`config.mk`:
```
export PLATFORM = asap7
export DESIGN_NAME = fetch_unit
export DESIGN_NICKNAME = d
export VERILOG_FILES = /design/src/rtl/fetch_pkg.sv /design/src/rtl/fetch_skid_buf.sv /design/src/rtl/fetch_unit.sv
export SDC_FILE = /design/constraint.sdc
export NUM_CORES = 1
export LEC_CHECK = 0
export ABC_AREA = 1
export BUFFER_PORTS_ARGS = -buffer_cell BUFx4_ASAP7_75t_R
export CAP_MARGIN = 0
export CORE_MARGIN = 1
export CORE_UTILIZATION = 30
export CORNER = BC
export CTS_CLUSTER_DIAMETER = 25
export DETAILED_ROUTE_END_ITERATION = 8
export PLACE_DENSITY_LB_ADDON = 0.15
export SLEW_MARGIN = 20
export SYNTH_ARGS = -nofsm -noshare
export SYNTH_HDL_FRONTEND = slang
export SYNTH_SLANG_ARGS = --single-unit
```
`constraint.sdc`:
```
# times in ps, capacitances in fF
create_clock -name clk -period 340 [get_ports clk]
set_clock_uncertainty 15 [all_clocks]
set_input_delay 17 -clock clk [delete_from_list [all_inputs] [get_ports clk]]
set_output_delay 17 -clock clk [all_outputs]
set_load 2 [all_outputs]
```
`src/rtl/fetch_pkg.sv`:
```
// Shared types and constants for the instruction fetch stage.
package fetch_pkg;

   localparam int INSTR_W = 16;
   localparam logic [4:0] HALT_OPC_DEF = 5'b00000;
   localparam logic [INSTR_W-1:0] NOP_INSTR_DEF = 16'h0800;

   typedef enum logic [1:0] {
      FETCH  = 2'd0,
      WAIT   = 2'd1,
      HOLD   = 2'd2,
      HALTED = 2'd3
   } fetch_state_e;

   function automatic logic is_halt(input logic [INSTR_W-1:0] word, input logic [4:0] opc);
      return word[INSTR_W-1:INSTR_W-5] == opc;
   endfunction

endpackage

```
`src/rtl/fetch_skid_buf.sv`:
```
// One-entry {instr, PCPlus2} holding register used while decode stalls.
module fetch_skid_buf
   import fetch_pkg::*;
(
   input  logic               clk,
   input  logic               rst,
   input  logic               wr,
   input  logic [INSTR_W-1:0] wr_instr,
   input  logic [15:0]        wr_pc2,
   input  logic               rd,
   input  logic               clr,
   output logic               full,
   output logic [INSTR_W-1:0] rd_instr,
   output logic [15:0]        rd_pc2
);

   always_ff @(posedge clk or posedge rst) begin
      if (rst) begin
         full     <= 1'b0;
         rd_instr <= '0;
         rd_pc2   <= '0;
      end else if (clr) begin
         full <= 1'b0;
      end else if (wr) begin
         full     <= 1'b1;
         rd_instr <= wr_instr;
         rd_pc2   <= wr_pc2;
      end else if (rd) begin
         full <= 1'b0;
      end
   end

endmodule

```
`src/rtl/fetch_unit.sv`:
```
// Instruction fetch stage: owns the PC, talks to a stalling instruction memory
// and fills the IF/ID register, with a skid entry for decode stalls.
module fetch_unit
   import fetch_pkg::*;
#(
   parameter logic [15:0]        RESET_PC  = 16'h0000,
   parameter logic [INSTR_W-1:0] NOP_INSTR = NOP_INSTR_DEF,
   parameter logic [4:0]         HALT_OPC  = HALT_OPC_DEF
) (
   input  logic               clk,
   input  logic               rst,
   input  logic               stall,
   input  logic               redirect,
   input  logic [15:0]        redirectPC,
   output logic               imemReq,
   output logic [15:0]        imemAddr,
   input  logic               imemStall,
   input  logic               imemDone,
   input  logic [INSTR_W-1:0] imemData,
   output logic [INSTR_W-1:0] instr,
   output logic [15:0]        PCPlus2,
   output logic               instrValid,
   output logic               halted,
   output logic               err
);

   fetch_state_e state, state_n;
   logic [15:0]        pc, pc_n, pc_inc;
   logic               kill, kill_n;
   logic [INSTR_W-1:0] instr_n;
   logic [15:0]        pc2_n;
   logic               valid_n;
   logic               consume, loadable, accept;
   logic               buf_wr, buf_rd, buf_clr, buf_full;
   logic [INSTR_W-1:0] buf_instr;
   logic [15:0]        buf_pc2;

   assign pc_inc   = pc + 16'd2;
   assign consume  = instrValid & ~stall;
   assign loadable = ~instrValid | consume;
   assign imemReq  = (state == FETCH) & ~redirect & ~rst;
   assign imemAddr = pc;
   assign accept   = imemReq & ~imemStall;
   assign halted   = (state == HALTED);

   always_comb begin
      state_n = state;
      pc_n    = pc;
      kill_n  = kill;
      instr_n = instr;
      pc2_n   = PCPlus2;
      valid_n = instrValid;
      buf_wr  = 1'b0;
      buf_rd  = 1'b0;
      buf_clr = 1'b0;

      if (consume) begin
         valid_n = 1'b0;
         instr_n = NOP_INSTR;
      end

      if (redirect) begin
         pc_n    = redirectPC;
         valid_n = 1'b0;
         instr_n = NOP_INSTR;
         buf_clr = 1'b1;
         // A read still in flight must be dropped when it eventually returns.
         if (state == WAIT && !imemDone) begin
            state_n = WAIT;
            kill_n  = 1'b1;
         end else begin
            state_n = FETCH;
            kill_n  = 1'b0;
         end
      end else begin
         case (state)
            FETCH: if (accept) state_n = WAIT;
            WAIT: begin
               if (imemDone) begin
                  if (kill) begin
                     kill_n  = 1'b0;
                     state_n = FETCH;
                  end else if (loadable) begin
                     instr_n = imemData;
                     pc2_n   = pc_inc;
                     valid_n = 1'b1;
                     pc_n    = pc_inc;
                     state_n = is_halt(imemData, HALT_OPC) ? HALTED : FETCH;
                  end else begin
                     buf_wr  = 1'b1;
                     pc_n    = pc_inc;
                     state_n = HOLD;
                  end
               end
            end
            HOLD: begin
               if (loadable && buf_full) begin
                  instr_n = buf_instr;
                  pc2_n   = buf_pc2;
                  valid_n = 1'b1;
                  buf_rd  = 1'b1;
                  state_n = is_halt(buf_instr, HALT_OPC) ? HALTED : FETCH;
               end
            end
            default: ;
         endcase
      end
   end

   always_ff @(posedge clk or posedge rst) begin
      if (rst) begin
         state      <= FETCH;
         pc         <= RESET_PC;
         kill       <= 1'b0;
         instr      <= NOP_INSTR;
         PCPlus2    <= 16'h0000;
         instrValid <= 1'b0;
         err        <= 1'b0;
      end else begin
         state      <= state_n;
         pc         <= pc_n;
         kill       <= kill_n;
         instr      <= instr_n;
         PCPlus2    <= pc2_n;
         instrValid <= valid_n;
         // Read data can only legitimately arrive while a request is outstanding.
         if (imemDone && state != WAIT) err <= 1'b1;
      end
   end

   fetch_skid_buf u_skid (
      .clk      (clk),
      .rst      (rst),
      .wr       (buf_wr),
      .wr_instr (imemData),
      .wr_pc2   (pc_inc),
      .rd       (buf_rd),
      .clr      (buf_clr),
      .full     (buf_full),
      .rd_instr (buf_instr),
      .rd_pc2   (buf_pc2)
   );

endmodule

```
* After elaboration in Yosys (flattened, before gate mapping)
Index checks and enable logic that the tools add are counted.
Storage, ports and cells: flip-flop bits (word level) 86, input bits 38, output and inout port bits 52, word-level logic and storage cells 100
Operators by class: $add $sub $neg 1, equality and inequality tests 12, mux-type cells 49, bitwise gates (word level) 11, reduce and logical (&&, ||, !) cells 17
Operators by type and width (number):
- 16-bit 2-to-1 mux | 14
- 16-bit one-hot mux with 2 select lines | 2
- 1-bit 2-to-1 mux | 23
- 16-bit by 2-bit adder with 16-bit output, second input constant | 1
- 2-bit 2-to-1 mux | 8
- 5-bit logical NOT | 2
- 2-bit inequality test, second input constant | 5
- 3-bit inequality test, second input constant | 3
- 1-bit inverter | 6
- 2-bit one-hot mux with 3 select lines | 1
- 6-bit AND reduction | 1
- 2-bit nonzero test | 3
- 1-bit AND | 4
- 2-bit equality test, second input constant | 2
- 2-bit AND reduction | 2
- 4-bit AND reduction | 1
- 4-bit nonzero test | 1
- 1-bit logical AND | 3
- 3-bit AND reduction | 1
- 3-bit nonzero test | 1
- 2-bit by 1-bit equality test with 1-bit output, second input constant | 1
- 2-bit logical NOT | 1
- 2-bit by 1-bit inequality test with 1-bit output, second input constant | 1
- 1-bit one-hot mux with 2 select lines | 1
- other kinds (2) | 2

* Longest topological paths before layout
Gate-level depths: netlist of the first run.
depth after elaboration 10, depth in mapped cells 10, mapped depth without buffers 8

* Modules after synthesis
A second synthesis of the first run with hierarchy kept.
Second synthesis, totals: cell total of the unflattened synthesis 554, area total of the unflattened synthesis 84.856 um^2
By module, submodules not included:
- fetch_unit | times used 1, cells an instance 372, area each 49.266 um^2, seq. area each 20.091 um^2
- fetch_skid_buf | times used 1, cells an instance 182, area each 35.590 um^2, seq. area each 12.510 um^2

* Least setup slack after synthesis of the first run
No wires, ideal clock.
kind input to register, start input rst, end register state[0], setup time 15.3 ps, data arrival time 283.2 ps, required time 309.7 ps, path slack 26.5 ps, stages 6, buffers on the path 0, cell sequence INVx1 -> AO21x1 -> AND3x1 -> NOR2x1 -> NAND2x1 -> NAND3x1
Between the ends: word-level cells in the longest chain between the ends 5
Ends and longest elaborated chain:
- from (decl) | RTL line fetch_unit.sv:11 | input logic rst,
- 1-bit inverter | RTL line fetch_unit.sv:41 | assign imemReq = (state == FETCH) & ~redirect & ~rst;
- 1-bit AND | RTL line fetch_unit.sv:41
- 1-bit AND | RTL line fetch_unit.sv:43 | assign accept = imemReq & ~imemStall;
- 3-bit inequality test (no source line)
- 4-bit AND reduction (no source line)
- to (signal assigned) | RTL line fetch_unit.sv:120 | state <= state_n;
- to (decl) | RTL line fetch_unit.sv:27 | fetch_state_e state, state_n;
No other way between the ends. A chain may end at the register's enable or synchronous reset.

* Worst setup path in the final report of the first run
start register state[0], end register u_skid.rd_instr[11]
Between the ends: word-level cells in the longest chain between the ends 4
Ends and longest elaborated chain:
- 2-bit by 1-bit equality test with 1-bit output | RTL line fetch_unit.sv:76 | case (state)
- 1-bit 2-to-1 mux | RTL line fetch_unit.sv:76
- 1-bit 2-to-1 mux | RTL line fetch_unit.sv:62 | if (redirect) begin
- 2-bit AND reduction (no source line)
- to (signal assigned) | RTL line fetch_skid_buf.sv:26 | rd_instr <= wr_instr;
- to (decl) | RTL line fetch_skid_buf.sv:13 | output logic [INSTR_W-1:0] rd_instr,
No other way between the ends.

==> results of run 1 <==
## sequential cells by signal (all words and copies together), names as in the netlist
register and cells:
kill 1, instrValid 1, u_skid.rd_instr 16, imemAddr 16, instr 16, u_skid.full 1
state 2, PCPlus2 16, err 1, u_skid.rd_pc2 16
## what timing repair did
item | in CTS | in global routing
endpoints found under the hold margin | 59 | 0
endpoints found under the setup margin | 0 | 0
hold buffers | 82 | 0
## layout by cell type, fill, tap and decap left out
cell         synthesis  routed
BUFx4                0      98
INVx1               88      87
DFFASRHQNx1         86      86
TIEHIx1              1      86
BUFx2               16      84
AO21x1              60      60
NOR2x1              42      42
AND3x1              30      30
NAND2x1             29      29
AO22x1              24      24
OA21x2              22      22
OAI21x1             19      19
AND2x2              13      13
XOR2x2               8       8
AOI21x1              8       8
AOI22x1              6       6
BUFx3                5       6
NOR2x2               5       5
AO21x2               5       5
OAI22x1              5       5
INVx2                3       4
NAND2x2              3       3
INVx4                2       2
AND4x1               2       2
AO221x1              2       2
BUFx8                0       2
AND3x4               1       1
NAND3x2              1       1
INVx5                1       1
OR4x1                1       1
NAND3x1              1       1
AO32x1               1       1
INVx3                0       1
BUFx6f               4       1
## routing by layer
metal | part of all wire, % | global-route usage (%) | wire length (um)
M2 | 42 | 15.9 | 675
M3 | 48 | 13.2 | 766
M4 | 7.0 | 1.77 | 112
M5 | 2.4 | 1.83 | 38
M6 | 0 | 0 | 0
M7 | 0 | 0 | 0
## where the power goes
group / total [uW] / switching, uW / internal (uW)
Sequential: 541 / 74.3 / 467
Combinational: 595 / 286 / 309
Clock: 222 / 124 / 98.7
Total: 1360 / 484 / 875
## logic make-up after synthesis
group,Yosys count,synth area share [%]
buf+inv,120,9.77
xor+xnor,8,1.86
compound gates,152,23.6
simple gates,128,17.5
other cells,1,0.0633
flops,86,47.2
## final timing paths
kind	from	to	slack (ps)	cells past startpoint
setup reg to reg	state[0]	u_skid.rd_instr[11]	69	9
setup / recovery	state[0]	u_skid.rd_instr[11]	69	9
min in group asynchronous	rst	instrValid	7	5
hold / removal	imemData[11]	instr[11]	3	4
max in group asynchronous	rst	instr[11]	235	5
hold reg to reg	PCPlus2[5]	PCPlus2[5]	24	1
## through the flow
| step | total power (uW) | area, sq um | std cells | hold WS [ps] | utilization [%] |
|---|---|---|---|---|---|
| after global placement | 1120 | 83.3 | 760 | 16.8 | 37.1 |
| after floorplan | 962 | 72.8 | 580 | 3.44 | - |
| after CTS | 1370 | 90.8 | 856 | 1.07 | 40.4 |
| after global routing | 1410 | 90.8 | 856 | 0.496 | 40.4 |
| final | 1360 | 90.8 | 856 | 2.79 | 40.4 |
| after detailed placement | 1120 | 83.3 | 760 | 16.7 | 37.1 |
## cell type report
cell class	instances	area, sq um	share of cell area (%)
Clock buffer	13	1.41	1.56
Clock inverter	1	0.0729	0.0803
Inverter	94	4.32	4.75
Multi-Input combinational cell	288	29.7	32.7
Sequential cell	86	32.6	35.9
Tap cell	110	3.21	3.53
Tie cell	86	3.76	4.14
Timing Repair Buffer	178	15.7	17.3
## Yosys cell counts (all sizes together)
library cell / n / share of area [%]
NAND3: 2 / 0.65
INV: 94 / 6.2
NAND2: 32 / 4.3
OAI21: 19 / 3.2
AOI22: 6 / 1.3
AO221: 2 / 0.42
NOR2: 47 / 6.4
OAI22: 5 / 1.1
AND2: 13 / 1.6
BUF: 26 / 3.5
DFFASRHQN: 86 / 47
OA21: 22 / 3.2
AO22: 24 / 4.6
AOI21: 8 / 1.4
TIEHI: 1 / 0.063
AO21: 65 / 8.3
XOR2: 8 / 1.9
AND4: 2 / 0.30
OR4: 1 / 0.15
AND3: 31 / 4.1
AO32: 1 / 0.17
## worst max-delay path: cells and delay by family (launching register included)
family	cells	cell delay [ps]
and+or+nand+nor	5	94
DFF	1	69
buffers and inverters	3	56
AOI/OAI and AO/OA	1	14
==> summary.txt, run 1 <==
Status = finished clean
Min cycle time layout = 271 ps
Longest Clk Path Bufs = 2
Post-cts sizing count = 0
Vias in the first global route = 4,993
H-tree depth = 3
Cell mode on critical path = NAND2x2
Final Max Slew Viols = 0
CP arrival = 291 ps
CTS tree = built
Overflow left after global routing = 0
Pwr dens = 15,000 nW/um^2
IO Count = 90
Slowest stage cell, crit path = DFFASRHQNx1
Max incr delay on CP = 69 ps
Via count = 5,262
Peak VDD IR = 2.98 mV
WL/cell = 1.86 um
Worst setup margin = 68.5 ps
Max-Cap Viols = 0
Cells after Synth = 495
Number of synthesized register bits = 86
Clock-pin slew on the worst setup and hold paths = 18 ps
Ys Warns = 1
Num CTS Buffers = 9
Detailed placement HPWL = 1110 um
Slew at the pin closest to its max-slew limit = 126 ps
First-iteration detailed-routing DRC count = 126
Seq/Total Area, Yosys = 47.2%
Crit-path cells = INVx4 -> AND3x4 -> NAND2x2 -> NOR2x2 -> NAND2x2 -> INVx5 -> NOR2x1 -> AO21x2 -> BUFx2
CP Capture Type = flop
Core area = 225 sq um
CP required = 360 ps
Syn Std Cell Area = 69.1 sq um
Synthesized area per cell = 0.140 sq um
ANT cells = 0
Input/output buffers = 89
Global placer's final weighted congestion = 0.540
Largest net degree at the start of global routing = 80
Startpoint Class = flop
CP max FO = 27
Final setup viols = 0
Routed Antenna Nets = 0
Number of fill cells = 1,179
RSZ-0062 raised after global routing = false
Setup TNS = 0 ps
Post-CTS Repair Setup Buffers = 0
Dpl ws = 79.0 ps
Via density = 6.15
Synth cell types = 32
Gr usage total = 6.70%
First-pass GRT wire length = 2550 um
Router iterations before antenna repair = 2
Remaining DRCs = 0
Die height = 17.2 um
Row cnt = 55
Fmax = 3680 MHz
Clock Tree Root = BUFx4
Hold Crit Class = in2reg
Final Hold Viols = 0
Initial Utilization = 30.8%
Worst-Skew Late Latency = 48 ps
Crit share post-route = 79.8%
Final wirelength = 1590 um
CTS sink cnt = 86
Overall die width = 17.2 um
Worst slew margin = 60.5%
Nets = 781
Leak Pwr = 0.0456 uW
Die area = 295 sq um
Worst Setup Path Type = reg2reg
P&R area growth vs syn = 31.4%
Share of cells above drive strength 1 = 34.5%
Power figures use the tool's default switching activity.
==> run 2, diff against run 1 <==
==> constraint.sdc (replaced) <==
# times in ps, capacitances in fF
create_clock -name clk -period 280 [get_ports clk]
set_clock_uncertainty 15 [all_clocks]
set_input_delay 14 -clock clk [delete_from_list [all_inputs] [get_ports clk]]
set_output_delay 14 -clock clk [all_outputs]
set_load 2 [all_outputs]
==> run 2 against run 1 <==
Compared with the run above:
- via count fell by 1.1%
- largest power group unchanged
- global-route usage is 0.099 points lower
- final area rose by 1.6%
- critical endpoint is now instr[13]
- largest cell class unchanged
- combinational power grew 23%
- worst hold slack got worse by 0.39 ps
- sequential cell count unchanged
==> summary.txt, run 2 (same netlist as run 1, synthesis figures left out) <==
Status = finished clean
Global placer's final weighted congestion = 0.530 (-1.9%)
Worst slew margin = 62.6% (+2.1 points)
Post-cts sizing count = 0 (unchanged)
Initial Utilization = 30.8% (unchanged)
CP top delay family = simple AND/OR/NAND/NOR gates
Nets = 797 (+2.0%)
IO Count = 90 (unchanged)
Sequential standard cell area = 32.6 sq um (unchanged)
Startpoint Class = flop
Crit-path cells = INVx4 -> NOR2x2 -> NAND2x1 -> NOR2x2 -> BUFx3 -> NOR2x2 -> AND3x1 -> OA21x2
Slowest stage cell, crit path = DFFASRHQNx1
Overflow left after global routing = 0 (unchanged)
CP Capture Type = flop
Max incr delay on CP = 66 ps (-2 ps)
Die height = 17.2 um (unchanged)
Total power = 1690 uW (+24%)
Final wirelength = 1590 um (-0.38%)
Vias in the first global route = 4,993 (unchanged)
Setup TNS = 0 ps (unchanged)
Remaining DRCs = 0 (unchanged)
Number of fill cells = 1,178 (-0.085%)
Core area = 225 sq um (unchanged)
Clock Tree Root = BUFx4
Slew at the pin closest to its max-slew limit = 120 ps (-6.61 ps)
Worst Path Buf+Inv = 2 (-1)
Fmax = 3950 MHz (+7.1%)
Final Max Slew Viols = 0 (unchanged)
CTS sink cnt = 86 (unchanged)
P&R area growth vs syn = 33.5%
Hold Crit Class = in2reg
Max-Cap Viols = 0 (unchanged)
Via density = 5.97 (-2.9%)
Crit share post-route = 90.5% (+11 points)
Post-DP Area = 83.6 sq um (+0.31%)
Detailed placement HPWL = 1090 um (-1.7%)
CP arrival = 273 ps (-18 ps)
H-tree depth = 3 (unchanged)
Peak VDD IR = 4.02 mV (+35%)
Most frequent cells in the layout = 98 x BUFx4, 95 x BUFx2, 87 x INVx1
Largest net degree at the start of global routing = 87 (+8.8%)
Via count = 5,204 (-1.1%)
Overall die width = 17.2 um (unchanged)
CTS tree = built
Leak Pwr = 0.0470 uW (+3.1%)
Multi-input gate area in the final layout = 29.7 sq um (unchanged)
CP max FO = 16 (-41%)
WL/cell = 1.82 um (-2.2%)
Clock-pin slew on the worst setup and hold paths = 19 ps (about the same)
Routed Antenna Nets = 0 (unchanged)
RSZ-0062 raised after global routing = false
Gr usage total = 6.60% (-0.099 points)
Cell mode on critical path = NOR2x2
Longest Clk Path Bufs = 2 (unchanged)
ANT cells = 0 (unchanged)
Worst Setup Path Type = reg2reg
Min cycle time layout = 253 ps (-18.1 ps)
Row cnt = 55 (unchanged)
Input/output buffers = 89 (unchanged)
Router iterations before antenna repair = 3 (+1)
Share of cells above drive strength 1 = 35.8% (+1.4 points)
Final setup viols = 0 (unchanged)
Post-route cell area = 92.3 sq um (+1.6%)
CP required = 300 ps (-60 ps)
Final Hold Viols = 0 (unchanged)
First-iteration detailed-routing DRC count = 86 (-32%)
Most common cell after layout, fill and taps aside = BUFx4
First-pass GRT wire length = 2510 um (-1.7%)
Worst R2R Setup Slack = 27 ps (-42 ps)
Num CTS Buffers = 9 (unchanged)
Worst-Skew Late Latency = 48 ps (about the same)
Die area = 295 sq um (unchanged)
Post-layout util = 41.1% (+0.65 points)
Pwr dens = 18,300 nW/um^2 (+22%)
==> run 2: power by group <==
group	internal (uW)	switching (uW)	leakage (uW)
Combinational	381	349	0.0359
Clock	146	159	0.00142
Sequential	566	87.5	0.00970
Total	1090	595	0.0470
==> run 2: per-layer routing <==
layer  up-vias  track usage (%)  wire length (um)
M6           0                0                 0
M3         206             13.2               767
M1        2038                -                 -
M4          41             1.88                92
M7           -                0                 0
M2        2919             15.3               691
M5           0             1.76                34
==> run 2: worst reg2reg max path, stage delays in order (launching register included) <==
cell and delay, ps:
DFFASRHQNx1 66, INVx4 17, NOR2x2 15, NAND2x1 21, NOR2x2 12, BUFx3 24, NOR2x2 28, AND3x1 27
OA21x2 16
==> run 2: worst paths after layout <==
check                                     endpoint  depth (start not counted)        start
max in group asynchronous                instr[11]                          5          rst
min in group asynchronous                 state[0]                          5          rst
worst min register to register          PCPlus2[7]                          1   PCPlus2[7]
worst max register to register           instr[13]                          8     state[1]
worst min-delay path            u_skid.rd_instr[8]                          5  imemData[8]
worst max-delay path                     instr[13]                          8     state[1]
==> run 2: repair_timing <==
action | 4_1_cts | 5_1_grt
hold endpoints to repair | 137 | 2
hold buffers | 93 | 2
setup buffers | 0 | 0
==> run 2: layout make-up <==
type / count / area share (%)
clock buffer: 12 / 1.69
clock inverter: 2 / 0.190
inverter: 94 / 4.68
multi-input combinational: 288 / 32.2
sequential: 86 / 35.3
tap: 110 / 3.48
tie: 86 / 4.08
timing repair buffer: 194 / 18.4
==> run 2: through the flow <==
step                hold slack (ps)  worst slack (ps)  instances
floorplan                     0.436              66.0        580
global placement               18.5              35.7        763
global route                  0.230              18.1        872
detailed placement             18.7              31.8        763
finish                         2.40              26.6        872
CTS                           0.108              28.2        870
